[src/rtl/sync_fifo_thr.sv]
// Single-clock FIFO with occupancy count, almost-full/almost-empty thresholds,
// sticky overflow/underflow flags and a registered read port.
// Define SYNC_FIFO_FWFT_EN for first-word-fall-through reads.
module sync_fifo_thr #(
   parameter  int DT_WIDTH   = 8,
   parameter  int F_DEPTH    = 16,
   parameter  int AFULL_TH   = F_DEPTH - 2,
   parameter  int AEMPTY_TH  = 2,
   localparam int FADD_WIDTH = $clog2(F_DEPTH)
) (
   input  logic                  clk,
   input  logic                  rst,
   input  logic                  wrt_en,
   input  logic [DT_WIDTH-1:0]   wrt_dt,
   input  logic                  rd_en,
   output logic [DT_WIDTH-1:0]   rd_dt,
   output logic                  rd_vld,
   output logic                  f_full,
   output logic                  f_empty,
   output logic                  f_afull,
   output logic                  f_aempty,
   output logic [FADD_WIDTH:0]   f_count,
   output logic                  f_ovf,
   output logic                  f_udf
);

   localparam logic [FADD_WIDTH:0] ONE_C    = (FADD_WIDTH+1)'(1);
   localparam logic [FADD_WIDTH:0] AFULL_C  = (FADD_WIDTH+1)'(AFULL_TH);
   localparam logic [FADD_WIDTH:0] AEMPTY_C = (FADD_WIDTH+1)'(AEMPTY_TH);

   logic [DT_WIDTH-1:0]   mem_q [0:F_DEPTH-1];

   logic [FADD_WIDTH:0]   wr_ptr_q, wr_ptr_d;
   logic [FADD_WIDTH:0]   rd_ptr_q, rd_ptr_d;
   logic [FADD_WIDTH:0]   count_q,  count_d;
   logic                  ovf_q,    ovf_d;
   logic                  udf_q,    udf_d;

   logic [FADD_WIDTH-1:0] wr_addr;
   logic [FADD_WIDTH-1:0] rd_addr;
   logic                  full;
   logic                  empty;
   logic                  wr_acc;
   logic                  rd_acc;

   assign wr_addr = wr_ptr_q[FADD_WIDTH-1:0];
   assign rd_addr = rd_ptr_q[FADD_WIDTH-1:0];

   // Extra wrap bit distinguishes full from empty when the low bits match.
   assign full  = (wr_ptr_q[FADD_WIDTH] != rd_ptr_q[FADD_WIDTH]) &&
                  (wr_addr == rd_addr);
   assign empty = (wr_ptr_q == rd_ptr_q);

   assign wr_acc = wrt_en && !full;
   assign rd_acc = rd_en  && !empty;

   always_comb begin
      wr_ptr_d = wr_ptr_q;
      rd_ptr_d = rd_ptr_q;
      count_d  = count_q;
      ovf_d    = ovf_q | (wrt_en & full);
      udf_d    = udf_q | (rd_en & empty);
      if (wr_acc) begin
         wr_ptr_d = wr_ptr_q + ONE_C;
      end
      if (rd_acc) begin
         rd_ptr_d = rd_ptr_q + ONE_C;
      end
      case ({wr_acc, rd_acc})
         2'b10:   count_d = count_q + ONE_C;
         2'b01:   count_d = count_q - ONE_C;
         default: count_d = count_q;
      endcase
   end

   always_ff @(posedge clk) begin
      if (rst) begin
         wr_ptr_q <= '0;
         rd_ptr_q <= '0;
         count_q  <= '0;
         ovf_q    <= 1'b0;
         udf_q    <= 1'b0;
      end else begin
         wr_ptr_q <= wr_ptr_d;
         rd_ptr_q <= rd_ptr_d;
         count_q  <= count_d;
         ovf_q    <= ovf_d;
         udf_q    <= udf_d;
      end
   end

   // Storage is never cleared; reset only suppresses the write.
   always_ff @(posedge clk) begin
      if (!rst && wr_acc) begin
         mem_q[wr_addr] <= wrt_dt;
      end
   end

`ifdef SYNC_FIFO_FWFT_EN
   // Head word is shown as soon as it exists; rd_en pops it.
   assign rd_dt  = empty ? '0 : mem_q[rd_addr];
   assign rd_vld = !empty;
`else
   logic [DT_WIDTH-1:0] rd_dt_q,  rd_dt_d;
   logic                rd_vld_q, rd_vld_d;

   always_comb begin
      rd_dt_d  = rd_dt_q;
      rd_vld_d = rd_acc;
      if (rd_acc) begin
         rd_dt_d = mem_q[rd_addr];
      end
   end

   always_ff @(posedge clk) begin
      if (rst) begin
         rd_dt_q  <= '0;
         rd_vld_q <= 1'b0;
      end else begin
         rd_dt_q  <= rd_dt_d;
         rd_vld_q <= rd_vld_d;
      end
   end

   assign rd_dt  = rd_dt_q;
   assign rd_vld = rd_vld_q;
`endif

   assign f_full   = full;
   assign f_empty  = empty;
   assign f_count  = count_q;
   assign f_afull  = (count_q >= AFULL_C);
   assign f_aempty = (count_q <= AEMPTY_C);
   assign f_ovf    = ovf_q;
   assign f_udf    = udf_q;

endmodule

[config.mk]
export PLATFORM = asap7
export DESIGN_NAME = sync_fifo_thr
export DESIGN_NICKNAME = d
export VERILOG_FILES = /design/src/rtl/sync_fifo_thr.sv
export SDC_FILE = /design/constraint.sdc
export NUM_CORES = 1
export LEC_CHECK = 0
export ABC_AREA = 0
export CAP_MARGIN = 30
export CORE_UTILIZATION = 54
export CORNER = WC
export DETAILED_ROUTE_END_ITERATION = 12
export DONT_BUFFER_PORTS = 1
export PLACE_DENSITY = 0.72
export SLEW_MARGIN = 15
export SYNTH_ARGS = -nofsm -noshare
export SYNTH_HDL_FRONTEND = slang
export SYNTH_SLANG_ARGS = --single-unit
[constraint.sdc]
# times in ps, capacitances in fF
create_clock -name clk -period 970 [get_ports clk]
set_input_delay 242.5 -clock clk [delete_from_list [all_inputs] [get_ports clk]]
set_output_delay 242.5 -clock clk [all_outputs]
set_load 1 [all_outputs]
# Yosys cells after proc, flatten, opt, wreduce, memory -nomap -nowiden
# Memory sizes are Yosys's and may differ from the RTL's. A register that Yosys moved wholly into a read port is not among the register bits.
# Cells that the tools add are included.
op_classes:
  add_sub_neg: 4
  n_mul: 0
  div_mod_pow: 0
  order_cmp: 2
  eq_ne: 5
  n_shift: 0
  mux: 3
  bitwise_logic: 4
  reduce_logical: 8
op_table:
  columns: ["op", "n"]
  rows:
  - ["$add 5x1->5 const B", 3]
  - ["$pmux 5 s2", 1]
  - ["$eq 5x5->1", 1]
  - ["$ge 5x4->1 const B", 1]
  - ["$le 5x2->1 const B", 1]
  - ["$sub 5x1->5 const B", 1]
  - ["$eq 4x4->1", 1]
  - ["$logic_and 1x1->1", 4]
  - ["$logic_not 1->1", 3]
  - ["$and 1x1->1", 2]
  - ["$eq 2x1->1 const B", 1]
  - ["$eq 2x2->1 const B", 1]
  - ["$mux 1", 2]
  - ["$or 1x1->1", 2]
  - ["$reduce_bool 2->1", 1]
  - ["$ne 1x1->1", 1]
word_totals:
  reg_bits: 18
  latch_bits: 0
  ram_bits: 128
  mem_bits_ro: 0
  out_inout_bits: 20
  word_cells: 33
  n_memories: 1
mem_list:
  columns: ["memory", "words", "width", "read_ports", "rd_clocked_by_memory_dff", "write_ports", "line", "rtl"]
  rows:
  - ["mem_q", 16, 8, 1, 1, 1, "31", "logic [DT_WIDTH-1:0] mem_q [0:F_DEPTH-1];"]

# Longest topological paths before layout
# Gate-level depths: netlist of the first run.
logic_depth:
  ltp_word: 7
  depth_mapped: 15
  depth_no_buf: 13

# Worst setup path before layout of the first run
# No wires, ideal clock.
synth_path:
  kind: "reg-to-reg"
  start: "register rd_ptr_q[2]"
  end: "register count_q[3], in the netlist f_count[3]"
  arrival_time_ps: 678.4
  t_required_ps: 941.9
  path_slack_ps: 263.5
  stages_incl_launch_ff: 14
  synth_period_minus_slack_ps: 706.5
  path_cell_list: "DFFHQNx1 XOR2x2 OR5x1 NAND2x1 BUFx2 NOR2x1 FAx1 INVx1 FAx1 INVx1 OR4x1 AND3x1 XNOR2x2 AND2x2"
synth_between:
  elab_chain_len: 6
synth_lines:
  columns: ["element", "line", "rtl"]
  rows:
  - ["from (decl)", "34", "logic [FADD_WIDTH:0] rd_ptr_q, rd_ptr_d;"]
  - ["from (signal assigned)", "85", "rd_ptr_q <= rd_ptr_d;"]
  - ["$eq 4x4->1", "51", "(wr_addr == rd_addr);"]
  - ["$logic_and 1x1->1", "50", "assign full = (wr_ptr_q[FADD_WIDTH] != rd_ptr_q[FADD_WIDTH]) &&"]
  - ["$logic_not 1->1", "54", "assign wr_acc = wrt_en && !full;"]
  - ["$logic_and 1x1->1", "54", null]
  - ["$eq 2x1->1 or $eq 2x2->1 (tied branches)", "69", "case ({wr_acc, rd_acc})"]
  - ["$pmux 5 s2 or $reduce_bool 2->1 (tied branches)", null, null]
  - ["to (signal assigned)", "86", "count_q <= count_d;"]
  - ["to (decl)", "35", "logic [FADD_WIDTH:0] count_q, count_d;"]
# Parallel ways exist; a longest one is shown, timed or not.
# A chain may end at the register's enable or synchronous reset.

# Worst setup path after layout of the first run
layout_path:
  start: "register rd_ptr_q[0]"
  end: "register count_q[3], in the netlist f_count[3]"
# Same word-level chain as after synthesis.

==> results of run 1 <==
[how the worst min path moves through the flow]
stage | start | to | slack [ps] | cells past startpoint
2_1_floorplan | mem_q[10][0]$_DFFE_PP_ | mem_q[10][0]$_DFFE_PP_ | 94 | 2
3_3_place_gp | mem_q[10][1]$_DFFE_PP_ | mem_q[10][1]$_DFFE_PP_ | 96 | 2
3_5_place_dp | mem_q[10][3]$_DFFE_PP_ | mem_q[10][3]$_DFFE_PP_ | 96 | 2
4_1_cts | mem_q[10][4]$_DFFE_PP_ | mem_q[10][4]$_DFFE_PP_ | 97 | 2
5_1_grt | rst | rd_ptr_q[1]$_SDFFE_PP0P_ | 100 | 1
6_report | mem_q[10][0]$_DFFE_PP_ | mem_q[10][0]$_DFFE_PP_ | 97 | 2
[power groups by stage]
stage               logic (W)  registers [W]  clock network [W]
floorplan           0.0000938       0.000197                  0
CTS                 0.0000963       0.000195           0.000169
finish              0.0000965       0.000195           0.000167
global route         0.000101       0.000196           0.000173
detailed placement  0.0000957       0.000199                  0
global placement    0.0000947       0.000199                  0
[stage by stage]
step,setup WS [ps],utilization [%]
after floorplan,263,-
after global placement,127,53.2
after detailed placement,93.2,53.2
after CTS,84.1,56.6
after global routing,48.0,56.6
final,74.0,56.6
[area by class of cell]
| class | count | share of cell area (%) |
|---|---|---|
| Clock inverter | 3 | 0.245 |
| Inverter | 87 | 3.36 |
| Multi-Input combinational cell | 533 | 47.8 |
| Clock buffer | 28 | 5.64 |
| Sequential cell | 154 | 39.7 |
| Timing Repair Buffer | 9 | 0.631 |
| Tap cell | 104 | 2.68 |
[worst max-delay path, cell delays in order, from the launching register on]
cell and delay (ps):
DFFHQNx2 146, XOR2x2 68, OR5x1 131, NAND2x1 105, NOR2x1 65, FAx1 67, INVx1 36, FAx1 53
INVx1 33, AND3x1 35, OAI21x1 19, AND3x1 43, XNOR2x2 54, AND2x2 29
[kinds of logic (layout without fill, tap and decap cells)]
kind of cell	count (synthesis)	in the layout	share of synthesized area, %
buf+inv	168	127	10.2
flops	154	154	40.8
simple gates	267	267	22.6
compound gates	246	246	23.5
xor+xnor	18	18	2.66
fa+ha+maj	2	2	0.371
[placed cells by master, fill, tap and decap left out, types with 5 or more instances in the layout]
cell type | netlist | routed
OA211x2 | 75 | 75
INVx1 | 87 | 87
AO21x1 | 65 | 65
BUFx24 | 0 | 5
NAND2x1 | 146 | 146
OAI21x1 | 11 | 11
AND2x2 | 10 | 10
BUFx10 | 0 | 18
OR3x1 | 9 | 9
XNOR2x2 | 8 | 8
OA21x2 | 81 | 81
DFFHQNx1 | 154 | 152
BUFx2 | 48 | 8
OR2x2 | 9 | 9
AND5x2 | 5 | 5
OA33x2 | 8 | 8
OR4x1 | 18 | 18
NOR2x1 | 53 | 53
XOR2x2 | 7 | 7
AND3x1 | 10 | 10
[routing by layer]
layer | up-vias | track usage, % | part of all wire (%)
M7 | - | 0 | 0
M6 | 0 | 0 | 0
M5 | 0 | 2.63 | 2.7
M4 | 40 | 1.99 | 7.3
M3 | 353 | 18.5 | 49
M2 | 3782 | 22.0 | 41
M1 | 2728 | - | -
[registers in the layout, summed over array words and instances, names as in the netlist]
| signal | cells |
|---|---|
| rd_dt | 8 |
| f_count | 5 |
| f_udf | 1 |
| rd_vld | 1 |
| mem_q | 128 |
| wr_ptr_q | 5 |
| rd_ptr_q | 5 |
| f_ovf | 1 |
==> run summary, run 1 <==
Vias in the first global route - 6220
First-pass GRT wire length - 3150 µm
Slew Limit Fails - 0
Vias - 6903
Largest net degree at the start of global routing - 71
Post-synthesis sequential area ratio - 40.8%
Final Cycle Share - 92.4%
Ys flop type - DFFHQNx1
Synth-to-Final Area Change - 2.79%
GRT Total Usage - 9.27%
Post-CTS Setup Bufs - 0
DP Wirelength - 1320 µm
Relative slew margins - 25.7%
Share of cells above drive strength 1 - 30.5%
Core ar. - 200 µm²
Final wirelength - 1980 µm
FF+latch count, synth - 154
Mapped Avg Cell Area - 0.129 µm²
Gp weighted congestion - 0.605
Leakage - 1360 nW
Worst clock skew - 7.56 ps
Fillers - 961
CP Launch Point - rd_ptr_q[0]$_SDFFE_PP0P_
Async SR Flop Fraction - 0%
Worst Hold Class - reg -> reg
Inst Count DP - 887
Max Root-Sink Buffers - 2
RR Endpoint - f_count[3]$_SDFFE_PP0P_
Setup CP Type - reg -> reg
FF+latch area - 45.0 µm²
Maximum VDD drop - 1630 µV
Syn Nets - 869
Syn. warnings - 1
Post-DR wirelength/cell - 2.16 µm
Critical path launch point type - flop
Crit path DAT - 1012 ps
Yosys cell types - 30
Worst-Skew Late Latency - 123 ps
Crit path max fanout - 20
Cell area power density - 4050 nW/µm²
Row count - 52
Final count of hold timing violations - 0
Slew @ Worst Pin - 238 ps
Reg power frac - 42.5%
N_diodes - 0
Reg clk slew, reported paths - 24 ps
M2 wire length - 807 µm
Placed instance area - 107 µm²
Synth top cells by count - DFFHQNx1 (154), NAND2x1 (146), INVx1 (87)
Post-DR vias/cell - 7.52
Die Width - 16.3 µm
Root Buffer - BUFx4
DRT iter0 DRCs - 232
R2R Setup Slk - 74 ps
Min Hold Slack - 96.7 ps
CTS buffer count - 17
DRC - 0
Ports - 32
Final ANT Viol Nets - 0
Leading area contributor after synthesis - DFFHQNx1
Sink Count - 154
Design area - 113 µm²
Net Sw Frac - 24.4%
Die area - 265 µm²
Worst setup EP type - flop
Post-synthesis cell count - 855
M4 wire length - 144 µm
P_int - 0.000345 W
Hold bufs inserted after CTS - 0
Minimum clock period after layout - 896 ps
Post-synth top area share - 40.8%
H-tree depth - 4
Max-cap viol count - 0
Post_cts resized - 0
WP data required - 1086 ps
Height of the die - 16.3 µm
Total power - 0.000459 W
CTS tree - built
WL M3 - 973 µm
Reg2Reg Depth - 13
Total grt overflow - 0
Top post-synthesis cells by area - DFFHQNx1 (41%), NAND2x1 (12%), OA211x2 (7.9%)
Final nets - 816
TNS Setup - 0 ps
1st-pass router iterations - 4
Final Instance Count excl. Fillers - 918
Worst setup path end - f_count[3]$_SDFFE_PP0P_
Combinational power share - 21.0%
Net switching power - 0.000112 W
Starting Density - 55.0%
Setup violators final - 0
RSZ-0062 raised after global routing - false
RR Startpoint - rd_ptr_q[0]$_SDFFE_PP0P_
Mapped cell area - 110 µm²
Outcome - complete, no violations
Clk pwr share - 36.5%
Port bufs - 0
Multi-input gate area - 54.1 µm²
Fmax - 1.12 GHz
Most common cell in the netlist - DFFHQNx1
Note: power is estimated with default switching activity, not from simulation.
==> inputs of run 2 (changes only) <==
==> constraint.sdc (replaced) <==
# times in ps, capacitances in fF
create_clock -name clk -period 970 [get_ports clk]
set_input_delay 97 -clock clk [delete_from_list [all_inputs] [get_ports clk]]
set_output_delay 97 -clock clk [all_outputs]
set_load 1 [all_outputs]
==> run summary, run 2 (same netlist as run 1, synthesis figures left out) <==
Outcome - complete, no violations
Root Buffer - BUFx4
GRT M2 Usage - 22.4% (+0.45 points)
Final Cycle Share - 90.6% (-1.8 points)
Biggest register - mem_q
GRT Total Usage - 9.37% (+0.11 points)
Worst-Skew Late Latency - 126 ps (+3 ps)
RSZ-0062 raised after global routing - false
DRT iter0 DRCs - 144 (-38%)
Port bufs - 0 (unchanged)
RR Startpoint - wr_ptr_q[3]$_SDFFE_PP0P_
Vias in the first global route - 6378 (+2.5%)
Vias - 7065 (+2.3%)
Leakage - 1370 nW (+1.1%)
Final count of hold timing violations - 0 (unchanged)
Largest stage delay, worst path - 154 ps (+8 ps)
Setup CP Type - reg -> reg
DP Wirelength - 1300 µm (-1.3%)
Die Width - 16.3 µm (unchanged)
Reg clk slew, reported paths - 25 ps (about the same)
Ports - 32 (unchanged)
DRC - 0 (unchanged)
H-tree depth - 4 (unchanged)
Sink Count - 154 (unchanged)
Reg2Reg Depth - 13 (unchanged)
Worst path depth - 13 (unchanged)
Starting Density - 55.0% (unchanged)
CP Buf/Inv Count - 2 (unchanged)
Max Root-Sink Buffers - 2 (unchanged)
Most frequent cells in the layout - DFFHQNx1 (152), NAND2x1 (146), INVx1 (87), OA21x2 (81), OA211x2 (75)
Final Instance Count excl. Fillers - 934 (+1.7%)
N_diodes - 0 (unchanged)
Core ar. - 200 µm² (unchanged)
Utilization after layout - 56.9% (+0.35 points)
Share of cells above drive strength 1 - 31.8% (+1.3 points)
Commonest non-fill, non-tap cell in the layout - DFFHQNx1
Crit path max-delay family - simple AND/OR/NAND/NOR gates
Cell area power density - 3850 nW/µm² (-4.9%)
Gp weighted congestion - 0.569 (-5.9%)
Total grt overflow - 0 (unchanged)
Post-CTS Setup Bufs - 0 (unchanged)
Row count - 52 (unchanged)
CP Launch Point - wr_ptr_q[3]$_SDFFE_PP0P_
Final wirelength - 2010 µm (+1.5%)
Synth-to-Final Area Change - 3.43%
Worst setup path end - f_count[3]$_SDFFE_PP0P_
Setup violators final - 0 (unchanged)
Fmax - 1.14 GHz (+1.9%)
Crit path max fanout - 13 (-35%)
Placed instance area - 106 µm² (-0.14%)
Height of the die - 16.3 µm (unchanged)
Largest net degree at the start of global routing - 61 (-14%)
Relative slew margins - 23.3% (-2.3 points)
CTS buffer count - 17 (unchanged)
TNS Setup - 0 ps (unchanged)
First-pass GRT wire length - 3200 µm (+1.6%)
Critical path launch point type - flop
Slew Limit Fails - 0 (unchanged)
Max reg flops - 128 (unchanged)
M3 usage - 19.1% (+0.60 points)
Post-DR wirelength/cell - 2.15 µm (-0.22%)
Die area - 265 µm² (unchanged)
Final ANT Viol Nets - 0 (unchanged)
RR Endpoint - f_count[3]$_SDFFE_PP0P_
Post-DR vias/cell - 7.56 (+0.59%)
Crit path DAT - 996 ps (-16 ps)
Final nets - 831 (+1.8%)
CP cell instances - XOR2x2 -> OR5x1 -> NAND2x1 -> NOR2x1 -> FAx1 -> INVx1 -> FAx1 -> INVx1 -> AND3x1 -> OAI21x1 -> AND3x1 -> XNOR2x2 -> AND2x2
Worst clock skew - 8.96 ps (+1.39 ps)
Routing usage on M4 - 2.08% (+0.089 points)
WP data required - 1087 ps (about the same)
Worst Hold Class - in -> reg
Slew @ Worst Pin - 245 ps (+7.41 ps)
Max-cap viol count - 0 (unchanged)
Minimum clock period after layout - 879 ps (-17.1 ps)
Design area - 114 µm² (+0.62%)
Worst setup EP type - flop
Busiest metal layer after global routing - M2
Inst Count DP - 885 (-0.23%)
Maximum VDD drop - 1420 µV (-13%)
Slowest-stage cell, CP - DFFHQNx1
1st-pass router iterations - 4 (unchanged)
R2R Setup Slk - 91 ps (+17 ps)
CTS tree - built
[run 2: worst min-delay path by stage]
| stage | startpoint | end | slack [ps] | depth (start not counted) |
|---|---|---|---|---|
| floorplan | rst | rd_ptr_q[1]$_SDFFE_PP0P_ | 92 | 1 |
| global placement | rst | rd_ptr_q[1]$_SDFFE_PP0P_ | 95 | 1 |
| detailed placement | mem_q[10][1]$_DFFE_PP_ | mem_q[10][1]$_DFFE_PP_ | 95 | 2 |
| CTS | rd_en | rd_ptr_q[0]$_SDFFE_PP0P_ | 2 | 2 |
| global route | wrt_en | f_ovf$_SDFF_PP0_ | 1 | 2 |
| finish | wrt_en | f_ovf$_SDFF_PP0_ | 4 | 2 |
[run 2: repair_timing]
| item | CTS | global route |
|---|---|---|
| hold buffers | 12 | 1 |
| gates resized for setup | 0 | 0 |
| endpoints found under the hold margin | 130 | 1 |
[run 2: final cells by class]
cell class	count	area, µm²
repair buffers	24	2.45
well taps	104	3.03
fillers	1008	86.2
inverters	87	3.81
multi-input cells	533	54.1
flip-flops and latches	154	45.0
clock buffers	29	5.41
clock inverters	3	0.219
[run 2: routing by layer]
layer,wire [µm],vias up
M4,170,39
M6,0,0
M2,824,3869
M3,975,398
M5,39,0
M7,0,-
M1,-,2759
[run 2: stage by stage]
step	power, W	worst slack [ps]	hold WS, ps
floorplan	0.000291	263	91.8
global placement	0.000294	121	94.9
detailed placement	0.000295	97.9	95.0
CTS	0.000438	90.9	2.32
global route	0.000451	56.2	1.20
finish	0.000439	91.1	3.65
[run 2: where the power goes]
part           switching (W)  internal, W  leakage (nW)
combinational      0.0000429    0.0000576           763
sequential         0.0000140     0.000180           494
clock              0.0000539    0.0000896           112
==> inputs of run 3 (changes only) <==
==> constraint.sdc (replaced) <==
# times in ps, capacitances in fF
create_clock -name clk -period 970 [get_ports clk]
set_input_delay 194 -clock clk [delete_from_list [all_inputs] [get_ports clk]]
set_output_delay 194 -clock clk [all_outputs]
set_load 1 [all_outputs]
==> run summary, run 3 (same netlist as run 1, synthesis figures left out) <==
Hold bufs inserted after CTS - 0 (-12)
WL M3 - 986 µm (+1.1%)
Slowest-stage cell, CP - DFFHQNx3
CP Buf/Inv Count - 2 (unchanged)
Placed instance area - 106 µm² (about the same)
GRT Total Usage - 9.33% (-0.048 points)
Largest net degree at the start of global routing - 49 (-20%)
Post-DR wirelength/cell - 2.19 µm (+2.0%)
H-tree depth - 4 (unchanged)
TNS Setup - 0 ps (unchanged)
Post-DR vias/cell - 7.58 (+0.27%)
Vias - 6955 (-1.6%)
Core ar. - 200 µm² (unchanged)
Height of the die - 16.3 µm (unchanged)
Ports - 32 (unchanged)
DRC - 0 (unchanged)
Worst Hold Class - in -> reg
Max-cap viol count - 0 (unchanged)
Most frequent cells in the layout - DFFHQNx1 (152), NAND2x1 (146), INVx1 (87), OA21x2 (81), OA211x2 (75)
Commonest non-fill, non-tap cell in the layout - DFFHQNx1
Utilization after layout - 56.0% (-0.96 points)
Crit path max fanout - 21 (+8)
DRT iter0 DRCs - 165 (+15%)
Starting Density - 55.0% (unchanged)
Final Cycle Share - 84.8% (-5.9 points)
Sink Count - 154 (unchanged)
Post-CTS Setup Bufs - 0 (unchanged)
Vias in the first global route - 6296 (-1.3%)
Share of cells above drive strength 1 - 30.4% (-1.4 points)
Worst setup EP type - flop
WP data required - 1085 ps (-2 ps)
Synth-to-Final Area Change - 1.68%
Fmax - 1.22 GHz (+6.9%)
Max Root-Sink Buffers - 2 (unchanged)
Final wirelength - 2010 µm (about the same)
Worst clock skew - 9.37 ps (+0.417 ps)
Row count - 52 (unchanged)
Slew @ Worst Pin - 255 ps (+9.27 ps)
CTS buffer count - 17 (unchanged)
Worst-Skew Late Latency - 124 ps (-2 ps)
M4 wire length - 180 µm (+5.9%)
Die Width - 16.3 µm (unchanged)
Crit path max-delay family - simple AND/OR/NAND/NOR gates
Total power - 0.000435 W (-0.81%)
Setup violators final - 0 (unchanged)
Largest stage delay, worst path - 163 ps (+9 ps)
Die area - 265 µm² (unchanged)
Final nets - 814 (-2.0%)
Worst setup margin - 148 ps (+56.8 ps)
Post-Place Setup Slack - 166 ps (+67.9 ps)
Biggest register - mem_q
Design area - 112 µm² (-1.7%)
Root Buffer - BUFx4
RSZ-0062 raised after global routing - false
Critical path launch point type - flop
Leakage - 1330 nW (-3.2%)
Max reg flops - 128 (unchanged)
Port bufs - 0 (unchanged)
Final count of hold timing violations - 0 (unchanged)
Total grt overflow - 0 (unchanged)
Post_cts resized - 0 (unchanged)
M2 wire length - 807 µm (-2.1%)
CP cell instances - XOR2x2 -> OR5x1 -> NAND2x1 -> NOR2x1 -> FAx1 -> INVx1 -> FAx1 -> INVx1 -> AND3x1 -> OAI21x1 -> AND3x1 -> XNOR2x2 -> AND2x2
CTS tree - built
Gp weighted congestion - 0.575 (+0.95%)
Cell area power density - 3890 nW/µm² (+0.90%)
DP Wirelength - 1330 µm (+2.1%)
Relative slew margins - 20.4% (-2.9 points)
Minimum clock period after layout - 822 ps (-56.8 ps)
Outcome - complete, no violations
N_diodes - 0 (unchanged)
Slew Limit Fails - 0 (unchanged)
1st-pass router iterations - 4 (unchanged)
Fillers - 967 (-4.1%)
First-pass GRT wire length - 3150 µm (-1.5%)
Final ANT Viol Nets - 0 (unchanged)
Setup CP Type - reg -> reg
Reg clk slew, reported paths - 24 ps (about the same)
Maximum VDD drop - 1530 µV (+8.4%)
Crit path DAT - 937 ps (-59 ps)
## run 3: changes by cell type in the layout (fill, tap and decap cells not counted), moves of 2 or more
cell / delta
BUFx2: -15
INVx5: +4
BUFx4f: -3
INVx6: +3
BUFx16f: -2
BUFx6f: -2
## run 3: layer usage
metal	vias up	part of all wire [%]	GRT usage [%]
M1	2724	-	-
M2	3852	40	22.0
M3	342	49	18.6
M4	37	9.0	2.60
M5	0	1.8	2.05
M6	0	0	0
M7	-	0	0
## run 3: worst register-to-register path, stage delays in order, from the launching register on
cell	delay (ps)
DFFHQNx3	163
XOR2x2	68
OR5x1	79
NAND2x1	76
NOR2x1	65
FAx1	63
INVx1	34
FAx1	55
INVx1	34
AND3x1	35
OAI21x1	18
AND3x1	41
XNOR2x2	54
AND2x2	29
## run 3: where the power goes
group	switching [W]	internal, W
registers	0.0000155	0.000179
logic	0.0000401	0.0000557
clock network	0.0000594	0.0000839
total	0.000115	0.000319
## run 3: area by class of cell
type	count	area (µm²)	share of cell area, %
clock inverter	9	0.904	0.807
multi-input combinational	533	54.1	48.3
tap	104	3.03	2.71
timing repair buffer	7	0.539	0.482
sequential	154	45.0	40.1
inverter	87	3.81	3.40
clock buffer	23	4.71	4.20
## run 3: final timing paths
kind | from | to | slack (ps) | cells after the start
max | rd_ptr_q[1]$_SDFFE_PP0P_ | f_count[3]$_SDFFE_PP0P_ | 148 | 13
min reg2reg | mem_q[10][0]$_DFFE_PP_ | mem_q[10][0]$_DFFE_PP_ | 96 | 2
min | rst | rd_ptr_q[1]$_SDFFE_PP0P_ | 62 | 1
max reg2reg | rd_ptr_q[1]$_SDFFE_PP0P_ | f_count[3]$_SDFFE_PP0P_ | 148 | 13
## run 3: metrics by stage
stage / std cells / hold WS [ps]
detailed placement: 885 / 95.6
finish: 917 / 62.0
floorplan: 855 / 93.5
CTS: 917 / 59.0
global route: 917 / 54.6
global placement: 885 / 95.4
